<file path="src/rtl/fsm_tx_pkg.sv">
// State codes shared between the serial transmitter and the receive-side checker,
// plus a small sizing helper for the phase counter.
package fsm_tx_pkg;

   typedef enum logic [2:0] {
      TX_IDLE = 3'd0,
      TX_PRE  = 3'd1,
      TX_SEP  = 3'd2,
      TX_DATA = 3'd3,
      TX_GAP  = 3'd4
   } tx_state_t;

   // Largest of three phase lengths; sizes the shared down-counter.
   function automatic int max3(input int a, input int b, input int c);
      int m;
      m = a;
      if (b > m) m = b;
      if (c > m) m = c;
      return m;
   endfunction

endpackage

</file>
<file path="src/rtl/fsm_serial_tx.sv">
// Serial frame transmitter: preamble of 1s, a 0 separator, payload MSB-first,
// then a trailing 0 gap. One frame in flight; words offered while busy are dropped.
module fsm_serial_tx
   import fsm_tx_pkg::*;
#(
   parameter int DATA_W  = 8,
   parameter int PRE_LEN = 2,
   parameter int GAP_LEN = 2
) (
   input  logic              clk,
   input  logic              reset,
   input  logic              load_valid,
   input  logic [DATA_W-1:0] load_data,
   output logic              load_ready,
   output logic              wo,
   output logic              busy,
   output logic              done
);

   localparam int MAX_LEN = max3(PRE_LEN, DATA_W, GAP_LEN);
   localparam int CNT_W   = $clog2(MAX_LEN) + 1;

   localparam logic [CNT_W-1:0] PRE_M1  = CNT_W'(PRE_LEN - 1);
   localparam logic [CNT_W-1:0] DATA_M1 = CNT_W'(DATA_W - 1);
   localparam logic [CNT_W-1:0] GAP_M1  = CNT_W'(GAP_LEN - 1);

   tx_state_t         state;
   logic [CNT_W-1:0]  cnt;
   logic [DATA_W-1:0] shreg;

   // Frame sequencer: state, phase counter, shift register and the registered line.
   // wo is loaded with the value belonging to the state being entered, so the line
   // changes on the same edge as the state.
   always_ff @(posedge clk or negedge reset) begin
      if (!reset) begin
         state <= TX_IDLE;
         cnt   <= '0;
         shreg <= '0;
         wo    <= 1'b0;
      end else begin
         case (state)
            TX_IDLE: begin
               if (load_valid) begin
                  state <= TX_PRE;
                  cnt   <= PRE_M1;
                  shreg <= load_data;
                  wo    <= 1'b1;
               end else begin
                  wo    <= 1'b0;
               end
            end
            TX_PRE: begin
               if (cnt == '0) begin
                  state <= TX_SEP;
                  wo    <= 1'b0;
               end else begin
                  cnt   <= cnt - 1'b1;
                  wo    <= 1'b1;
               end
            end
            TX_SEP: begin
               state <= TX_DATA;
               cnt   <= DATA_M1;
               wo    <= shreg[DATA_W-1];
               shreg <= shreg << 1;
            end
            TX_DATA: begin
               if (cnt == '0) begin
                  state <= TX_GAP;
                  cnt   <= GAP_M1;
                  wo    <= 1'b0;
               end else begin
                  cnt   <= cnt - 1'b1;
                  wo    <= shreg[DATA_W-1];
                  shreg <= shreg << 1;
               end
            end
            TX_GAP: begin
               wo <= 1'b0;
               if (cnt == '0) begin
                  state <= TX_IDLE;
               end else begin
                  cnt   <= cnt - 1'b1;
               end
            end
            default: begin
               state <= TX_IDLE;
               cnt   <= '0;
               wo    <= 1'b0;
            end
         endcase
      end
   end

   // Status outputs decoded purely from registered state, so they cannot glitch on inputs.
   always_comb begin
      load_ready = (state == TX_IDLE);
      busy       = (state != TX_IDLE);
      done       = (state == TX_GAP) && (cnt == '0);
   end

endmodule

</file>
<file path="config.mk">
export PLATFORM = ihp-sg13g2
export DESIGN_NAME = fsm_serial_tx
export DESIGN_NICKNAME = d
export VERILOG_FILES = /design/src/rtl/fsm_tx_pkg.sv /design/src/rtl/fsm_serial_tx.sv
export SDC_FILE = /design/constraint.sdc
export NUM_CORES = 1
export LEC_CHECK = 0
export BUFFER_PORTS_ARGS = -buffer_cell sg13g2_buf_4
export CORE_AREA = 25 25 88 91
export CTS_CLUSTER_DIAMETER = 50
export DETAILED_ROUTE_END_ITERATION = 8
export DIE_AREA = 0 0 113 116
export GPL_TIMING_DRIVEN = 0
export PLACE_DENSITY = 0.68
export SLEW_MARGIN = 25
export SYNTH_ARGS = -nofsm -noshare
export SYNTH_HDL_FRONTEND = slang
export SYNTH_SLANG_ARGS = --single-unit
</file>
<file path="constraint.sdc">
create_clock -name clk -period 1.37 [get_ports clk]
set_input_delay 0.0685 -clock clk [delete_from_list [all_inputs] [get_ports clk]]
set_output_delay 0.0685 -clock clk [all_outputs]
set_load 0.01 [all_outputs]
</file>
======== Word level (Yosys, flattened, before mapping) ========
Cells that the tools add are included.
word-level totals
  bits in registers ....................... 16
  bits of input ports ..................... 11
  logic and storage cells ................. 40
cells by class
  add/subtract/negate cells ............... 1
  equality and inequality tests ........... 10
  multiplexer cells ....................... 16
  reductions and logical operators ........ 9
operators with widths
  cell                 count
  $pmux 8 s3           1
  $mux 8               2
  $pmux 4 s4           1
  $pmux 3 s5           1
  $mux 3               4
  $mux 4               3
  $ne 2x2->1 const B   6
  $eq 3x2->1 const B   2
  $reduce_bool 3->1    2
  $logic_not 4->1      1
  $pmux 1 s4           1
  $reduce_and 4->1     1
  $sub 4x1->4 const B  1
  $eq 3x1->1 const B   1
  $eq 3x3->1 const B   1
  $logic_not 3->1      1
  $mux 1               3
  $reduce_and 3->1     1
  $reduce_and 2->1     1
  $reduce_or 2->1      1
  $logic_and 1x1->1    1

======== Longest topological paths before layout ========
Gate-level depths: netlist of run 1.
  depth after elaboration ................. 4
  mapped depth ............................ 7
  gate-level depth less buffers ........... 4

======== Worst setup path after synthesis of run 1 ========
OpenSTA, ideal clock, no wires.
  kind .................................... register to register
  start ................................... register cnt[0]
  end ..................................... register shreg[5]
  library setup time ...................... 0.127 ns
  data arrival time ....................... 0.836 ns
  required time ........................... 1.243 ns
  setup slack ............................. 0.406 ns
  stages on the path, launching flop included .. 7
  buffers on the path ..................... 2
  cell sequence ........................... dfrbpq_1 > or4_1 > a22oi_1 > buf_8 > buf_16 > nand2_2 > o21ai_1
between the ends
  cells in the longest elaborated chain, start to end .. 3
RTL lines
  item                               RTL line             RTL
  start: declaration                 fsm_serial_tx.sv:28  logic [CNT_W-1:0] cnt;
  start signal: assignment           fsm_serial_tx.sv:57  cnt <= cnt - 1'b1;
  start signal: assignment           fsm_serial_tx.sv:73  cnt <= cnt - 1'b1;
  start signal: assignment           fsm_serial_tx.sv:83  cnt <= cnt - 1'b1;
  $logic_not 4->1                    fsm_serial_tx.sv:68  if (cnt == '0) begin
  $ne 2x2->1 (no source line)        --
  $reduce_and 3->1 (no source line)  --
  end signal: assignment             fsm_serial_tx.sv:46  shreg <= load_data;
  end signal: assignment             fsm_serial_tx.sv:65  shreg <= shreg << 1;
  end signal: assignment             fsm_serial_tx.sv:75  shreg <= shreg << 1;
  end: declaration                   fsm_serial_tx.sv:29  logic [DATA_W-1:0] shreg;
Every way passes these cells.
A chain may end at the register's enable or synchronous reset.

======== Final worst setup path of run 1 ========
Ends and elaborated chain as after synthesis.

==> metrics.md, run 1 <==
| Metric | Value |
|---|---|
| Final Hold Viols | `0` |
| Routed WL | `roughly 3.0 mm` |
| Chip height | `116 um` |
| Share of layout cells above drive strength 1 | `between 20% and 30%` |
| Synthesis-to-finish area growth | `18.3%` |
| CP Launch Type | `flip-flop` |
| Setup crit end kind | `flip-flop` |
| Root Buffer | `buf_2` |
| Crit path max fanout | `8` |
| Synth Net Count | `about 120` |
| Starting Density | `41.1%` |
| Max-slew headroom | `between 90% and 100%` |
| Initial antenna violation count | `0` |
| DR vias/cell | `between 5 and 6` |
| Row cnt | `17` |
| CTS Sinks | `16` |
| FF+latch count, synth | `16` |
| Average wire per standard cell | `between 20 and 25 um` |
| Pint | `~0.0015 W` |
| Worst-Skew Late Latency | `0.19 ns` |
| Die W | `113 um` |
| Tightest Hold Check Type | `input port to async pin` |
| Syn Std Cell Area | `approximately 1600 um^2` |
| Psw | `roughly 0.00064 W` |
| Setup_tns | `0 ns` |
| Run status | `finished, final reports clean` |
| Post-DRT Antenna Nets | `0` |
| Leading cell types in the layout, fill and taps excluded | `16 x dfrbpq_1, 15 x buf_4, 15 x o21ai_1, 12 x nor2b_1, 11 x nand2_1` |
| Post-synth top flop | `dfrbpq_1` |
| Synth Warn # | `1` |
| GPL Wtd Cong | `about 0.47` |
| Longest Clk Path Bufs | `2` |
| Slew Limit Fails | `0` |
| DRC viols | `0` |
| Final Critical Period | `~1.2 ns` |
| Commonest non-fill, non-tap cell in the layout | `dfrbpq_1` |
| # fillers | `245` |
| Critical path type | `flip-flop to flip-flop` |
| Total GRT Usage | `under 10%` |
| Total grt overflow | `0` |
| Core Box Area | `4010 um^2` |
| Die area | `approximately 13,000 um^2` |
| Starting DRT DRC Count | `72` |
| Port Buf Inserts | `14` |
| First-pass GRT wire length | `about 5.1 mm` |
| Sequential power share | `47.9%` |
| Via count | `803` |
| Synthesized area per cell | `~15 um^2` |
| Maximum clock frequency | `between 800 and 900 MHz` |
| Post-CTS Setup Inserts | `0` |
| Final Cycle Share | `just over 90%` |
| Max-cap violations | `0` |
| H-tree levels | `2` |
| Leakage | `139 nW` |
| NumNets Final | `~150` |
| Pin count of the biggest net entering global routing | `9` |
| Post-synthesis sequential area ratio | `47.5%` |
| Total CTS buffers | `5` |
| R2R depth | `7` |
| Worst-margin pin slew | `approximately 0.23 ns` |
| Final Skew | `0.00350 ns` |
| Final Total Pwr | `0.00210 W` |
| Boundary Pins | `15` |
| Netlist cell types | `24` |
| Combinational share of power | `44.0%` |
| RSZ-0062 raised after global routing | `no` |
| Power per cell area | `about 1100 nW/um^2` |
| Clk slew on worst S/H paths | `0.05 ns` |
| Peak VDD IR | `about 6700 uV` |
| Critical Path AT | `1.31 ns` |
| Pre-antenna DRT Iters | `4` |
| DP HPWL | `~2.3 mm` |
| Number of global-route vias before repair | `863` |
| Clk pwr share | `under 10%` |
| Final setup violation count | `0` |
| N_taps | `0` |
| Sw Ratio | `between 30% and 40%` |
| Worst Path Required | `between 1 and 1.5 ns` |
| CTS tree | `done` |
| Antenna fix cells | `0` |
| Cells after synthesis | `between 100 and 150` |
| Pins over their fanout limit | `0` |
==> kinds of logic (layout without fill, tap and decap cells) <==
group                     Yosys count  after routing  synth area share, %
AOI/OAI and AO/OA                  29             29                 16.5
and+or+nand+nor                    50             50                 26.4
DFF                                16             16                 47.5
xor gates and xnor gates            1              1                0.880
buffers and inverters              12             38                 8.69
==> power by group through the flow <==
stage,sequential [W],clock (W),combinational [W]
after floorplan,0.000996,0,0.000687
after global placement,0.00101,0,0.000871
after detailed placement,0.00102,0,0.000918
after CTS,0.00101,0.000179,0.000922
after global routing,0.00102,0.000199,0.00105
final,0.00101,0.000172,0.000925
==> critical path, stage by stage, from the launching register on <==
cell and delay [ns]:
dfrbpq_1 0.25, or4_1 0.30, a22oi_1 0.15, buf_8 0.12, buf_16 0.07, buf_2 0.12
nand2_2 0.06, o21ai_1 0.04
==> sequential cells by signal, summed over array words and instances, names as in the netlist <==
register and cells:
cnt 4, shreg 8, wo 1, state 3
==> cell type report <==
| type | count | area [um^2] | area share, % |
|---|---|---|---|
| timing repair buffer | 21 | 256 | 13.1 |
| clock buffer | 5 | 45.4 | 2.33 |
| multi-input combinational | 80 | 722 | 37.0 |
| sequential | 16 | 784 | 40.2 |
| inverter | 5 | 27.2 | 1.40 |
| buffer | 7 | 116 | 5.95 |
==> path summary, 6_finish.rpt <==
check                             start       end  slack [ns]
setup reg to reg                 cnt[0]  shreg[5]        0.13
setup / recovery                 cnt[0]  shreg[5]        0.13
hold reg to reg                shreg[6]  shreg[6]        0.29
min in group clk           load_data[0]  shreg[0]        0.05
max in group asynchronous         reset  shreg[4]        0.77
hold / removal                    reset        wo        0.05
==> layer usage <==
metal | routed length, um | GRT usage, %
Metal2 | 1530 | 8.54
Metal3 | 1340 | 5.99
Metal4 | 94 | 0.105
Metal5 | 0 | 0
==> cell usage after synthesis (2+ instances only) <==
cell | instances | area share (%)
nand2_2 | 2 | 1.3
and2_1 | 3 | 1.7
nand2_1 | 11 | 4.8
buf_1 | 2 | 0.88
a21oi_1 | 10 | 5.5
a22oi_1 | 3 | 2.0
nor3_1 | 4 | 2.2
o21ai_1 | 15 | 8.3
nand3_1 | 4 | 2.2
inv_1 | 5 | 1.7
nor2b_1 | 12 | 6.6
dfrbpq_1 | 16 | 48
or2_1 | 3 | 1.7
buf_2 | 2 | 1.1
nor2_1 | 7 | 3.1
==> metrics by stage <==
stage / cells / cell area, um^2 / utilization, % / worst slack, ns / hold WS (ns)
after CTS: 134 / 1950 / 48.6 / 0.0458 / 0.0422
final: 134 / 1950 / 48.6 / 0.125 / 0.0505
after global routing: 134 / 1950 / 48.6 / 0.00376 / 0.0265
after detailed placement: 129 / 1900 / 47.5 / 0.0747 / 0.242
after floorplan: 108 / 1650 / - / 0.406 / 0.166
after global placement: 122 / 1850 / 46.2 / 0.299 / 0.244
==> repair_timing <==
action | in CTS | in global routing
hold endpoints to repair | 0 | 0
hold buffers | 0 | 0
resized for setup | 0 | 1
endpoints found under the setup margin | 0 | 7
(Power assumes the default switching activity.)
==> inputs of run 2 (changes only) <==
Settings changed: PLACE_DENSITY 0.68 to 0.64.
Clock period 1.37 ns to 1.6 ns, I/O delays scaled along.
==> metrics.md, run 2 (synthesis results as in run 1) <==
| Metric | Value |
|---|---|
| Run status | `finished, final reports clean (unchanged)` |
| Final Skew | `0.00735 ns (was 0.00350 ns)` |
| Boundary Pins | `15 (unchanged)` |
| Core Box Area | `4010 um^2 (unchanged)` |
| GPL Wtd Cong | `0.475 (was 0.472)` |
| Setup crit end kind | `flip-flop (unchanged)` |
| Max-cap violations | `0 (unchanged)` |
| Sequential power share | `47.9% (about the same)` |
| Leading cell types in the layout, fill and taps excluded | `16 x dfrbpq_1, 15 x buf_4, 15 x o21ai_1, 12 x nor2b_1, 11 x nand2_1 (unchanged)` |
| Clk pwr share | `8.3% (was 8.2%)` |
| Pre-antenna DRT Iters | `4 (unchanged)` |
| Critical Path AT | `1.37 ns (was 1.31 ns)` |
| CTS Sinks | `16 (unchanged)` |
| Worst-Skew Late Latency | `0.19 ns (about the same)` |
| Max-slew headroom | `90.5% (was 90.8%)` |
| Worst r2r src | `cnt[0] (unchanged)` |
| Metal2 WL | `1.59 mm (was 1.53 mm)` |
| Pins over their fanout limit | `0 (unchanged)` |
| NumNets Final | `147 (unchanged)` |
| H-tree levels | `2 (unchanged)` |
| Chip height | `116 um (unchanged)` |
| Hold_ws | `0.0645 ns (was 0.0505 ns)` |
| RSZ-0062 raised after global routing | `no (unchanged)` |
| Routed WL | `3.06 mm (was 2.96 mm)` |
| R2R depth | `7 (unchanged)` |
| Starting DRT DRC Count | `62 (was 72)` |
| Largest stage delay, worst path | `0.30 ns (about the same)` |
| CP Launch Type | `flip-flop (unchanged)` |
| Number of global-route vias before repair | `799 (was 863)` |
| Total grt overflow | `0 (unchanged)` |
| End-of-flow core utilization | `48.6% (about the same)` |
| Multi-input gate area | `722 um^2 (unchanged)` |
| Post-CTS Setup Inserts | `0 (unchanged)` |
| Die W | `113 um (unchanged)` |
| R2R setup slack | `0.29 ns (was 0.13 ns)` |
| Sw Ratio | `30.7% (was 30.4%)` |
| Pin count of the biggest net entering global routing | `9 (unchanged)` |
| WL Metal3 | `1.42 mm (was 1.34 mm)` |
| Die area | `13,100 um^2 (unchanged)` |
| Final Critical Period | `1.31 ns (was 1.24 ns)` |
| Combinational share of power | `43.8% (was 44.0%)` |
| Crit path max fanout | `8 (unchanged)` |
| Via count | `801 (was 803)` |
| Setup_tns | `0 ns (unchanged)` |
| Leakage | `135 nW (was 139 nW)` |
| CTS tree | `done (unchanged)` |
| N_taps | `0 (unchanged)` |
| Antenna fix cells | `0 (unchanged)` |
| Average wire per standard cell | `22.8 um (was 22.1 um)` |
| DR vias/cell | `5.98 (was 5.99)` |
| Pint | `0.00125 W (was 0.00146 W)` |
| Clk slew on worst S/H paths | `0.05 ns (about the same)` |
| Commonest non-fill, non-tap cell in the layout | `dfrbpq_1 (unchanged)` |
| Power per cell area | `925 nW/um^2 (was 1080 nW/um^2)` |
| Post-DRT Antenna Nets | `0 (unchanged)` |
| Slowest cell on crit path | `or4_1 (unchanged)` |
| Cells along the critical path | `or4_1 -> a22oi_1 -> buf_8 -> buf_16 -> buf_1 -> nand2_2 -> o21ai_1 (was or4_1 -> a22oi_1 -> buf_8 -> buf_16 -> buf_2 -> nand2_2 -> o21ai_1)` |
| DRC viols | `0 (unchanged)` |
| Synthesis-to-finish area growth | `18.2% (was 18.3%)` |
| Longest Clk Path Bufs | `2 (unchanged)` |
| Tightest Hold Check Type | `input port to flip-flop (was input port to async pin)` |
| # fillers | `259 (was 245)` |
| Critical path type | `flip-flop to flip-flop (unchanged)` |
| Worst Hold Launch | `load_data[0]` |
| Initial antenna violation count | `0 (unchanged)` |
| Total GRT Usage | `3.54% (was 3.60%)` |
| Total CTS buffers | `5 (unchanged)` |
| Hold path cells | `3` |
| Psw | `0.000554 W (was 0.000640 W)` |
| Peak VDD IR | `6760 uV (was 6710 uV)` |
| First-pass GRT wire length | `5.05 mm (was 5.11 mm)` |
| FF-to-FF End | `shreg[5] (unchanged)` |
| Metal4 routed WL | `47 um (was 94 um)` |
| Row cnt | `17 (unchanged)` |
| Hold worst-path end | `shreg[0]` |
| Storage element area | `784 um^2 (unchanged)` |
| Final Hold Viols | `0 (unchanged)` |
| Biggest regs | `shreg x8, cnt x4, state x3 (unchanged)` |
| CTS Hold Bufs | `0 (unchanged)` |
| Worst Path Required | `1.66 ns (was 1.43 ns)` |
| Final Cycle Share | `82.0% (was 90.9%)` |
| Final setup violation count | `0 (unchanged)` |
| Slew Limit Fails | `0 (unchanged)` |
| Worst-margin pin slew | `0.237 ns (was 0.229 ns)` |
| Maximum clock frequency | `762 MHz (was 803 MHz)` |
| Max FFs per register | `8 (unchanged)` |
| Largest Register | `shreg (unchanged)` |
| Cts repair resizes | `0 (unchanged)` |
| Root Buffer | `buf_2 (unchanged)` |
| Starting Density | `41.1% (unchanged)` |
| Port Buf Inserts | `14 (unchanged)` |
| DP HPWL | `2.32 mm (was 2.27 mm)` |
| Share of layout cells above drive strength 1 | `19.4% (was 20.1%)` |
-- run 2: critical path: cells and delay by family, from the launching register on --
kind                   cells  cell delay (ns)
DFF                        1             0.25
buffers and inverters      3             0.36
and+or+nand+nor            2             0.38
AOI/OAI and AO/OA          2             0.18
-- run 2: layout make-up --
class | count | area share (%)
plain buffers | 7 | 5.96
clock buffers | 5 | 2.33
inverters | 5 | 1.40
multi-input cells | 80 | 37.1
flip-flops and latches | 16 | 40.2
repair buffers | 21 | 13.0
-- run 2: power by group through the flow --
stage / Sequential [W] / Combinational, W / Clock, W
after floorplan: 0.000853 / 0.000588 / 0
after global placement: 0.000869 / 0.000747 / 0
after detailed placement: 0.000870 / 0.000795 / 0
after CTS: 0.000863 / 0.000796 / 0.000151
after global routing: 0.000880 / 0.000881 / 0.000170
final: 0.000863 / 0.000790 / 0.000149
-- run 2: how the worst max path moves through the flow --
stage	startpoint	to
global route	cnt[0]	shreg[5]
finish	cnt[0]	shreg[5]
floorplan	cnt[0]	shreg[5]
global placement	cnt[0]	shreg[5]
CTS	cnt[0]	shreg[5]
detailed placement	cnt[0]	shreg[5]
-- run 2: metrics by stage --
| stage | setup WS [ns] | cells | power (W) | cell area, um^2 |
|---|---|---|---|---|
| after floorplan | 0.636 | 108 | 0.00144 | 1650 |
| after global placement | 0.530 | 122 | 0.00162 | 1850 |
| after detailed placement | 0.308 | 129 | 0.00166 | 1900 |
| after CTS | 0.274 | 134 | 0.00181 | 1950 |
| after global routing | 0.195 | 134 | 0.00193 | 1950 |
| final | 0.288 | 134 | 0.00180 | 1950 |
-- run 2: routing by layer --
| layer | part of all wire (%) | global-route usage [%] | up-vias |
|---|---|---|---|
| Metal2 | 52 | 9.11 | 357 |
| Metal4 | 1.5 | 0 | 0 |
| Metal3 | 46 | 5.40 | 16 |
| Metal5 | 0 | 0 | - |
| Metal1 | - | - | 428 |
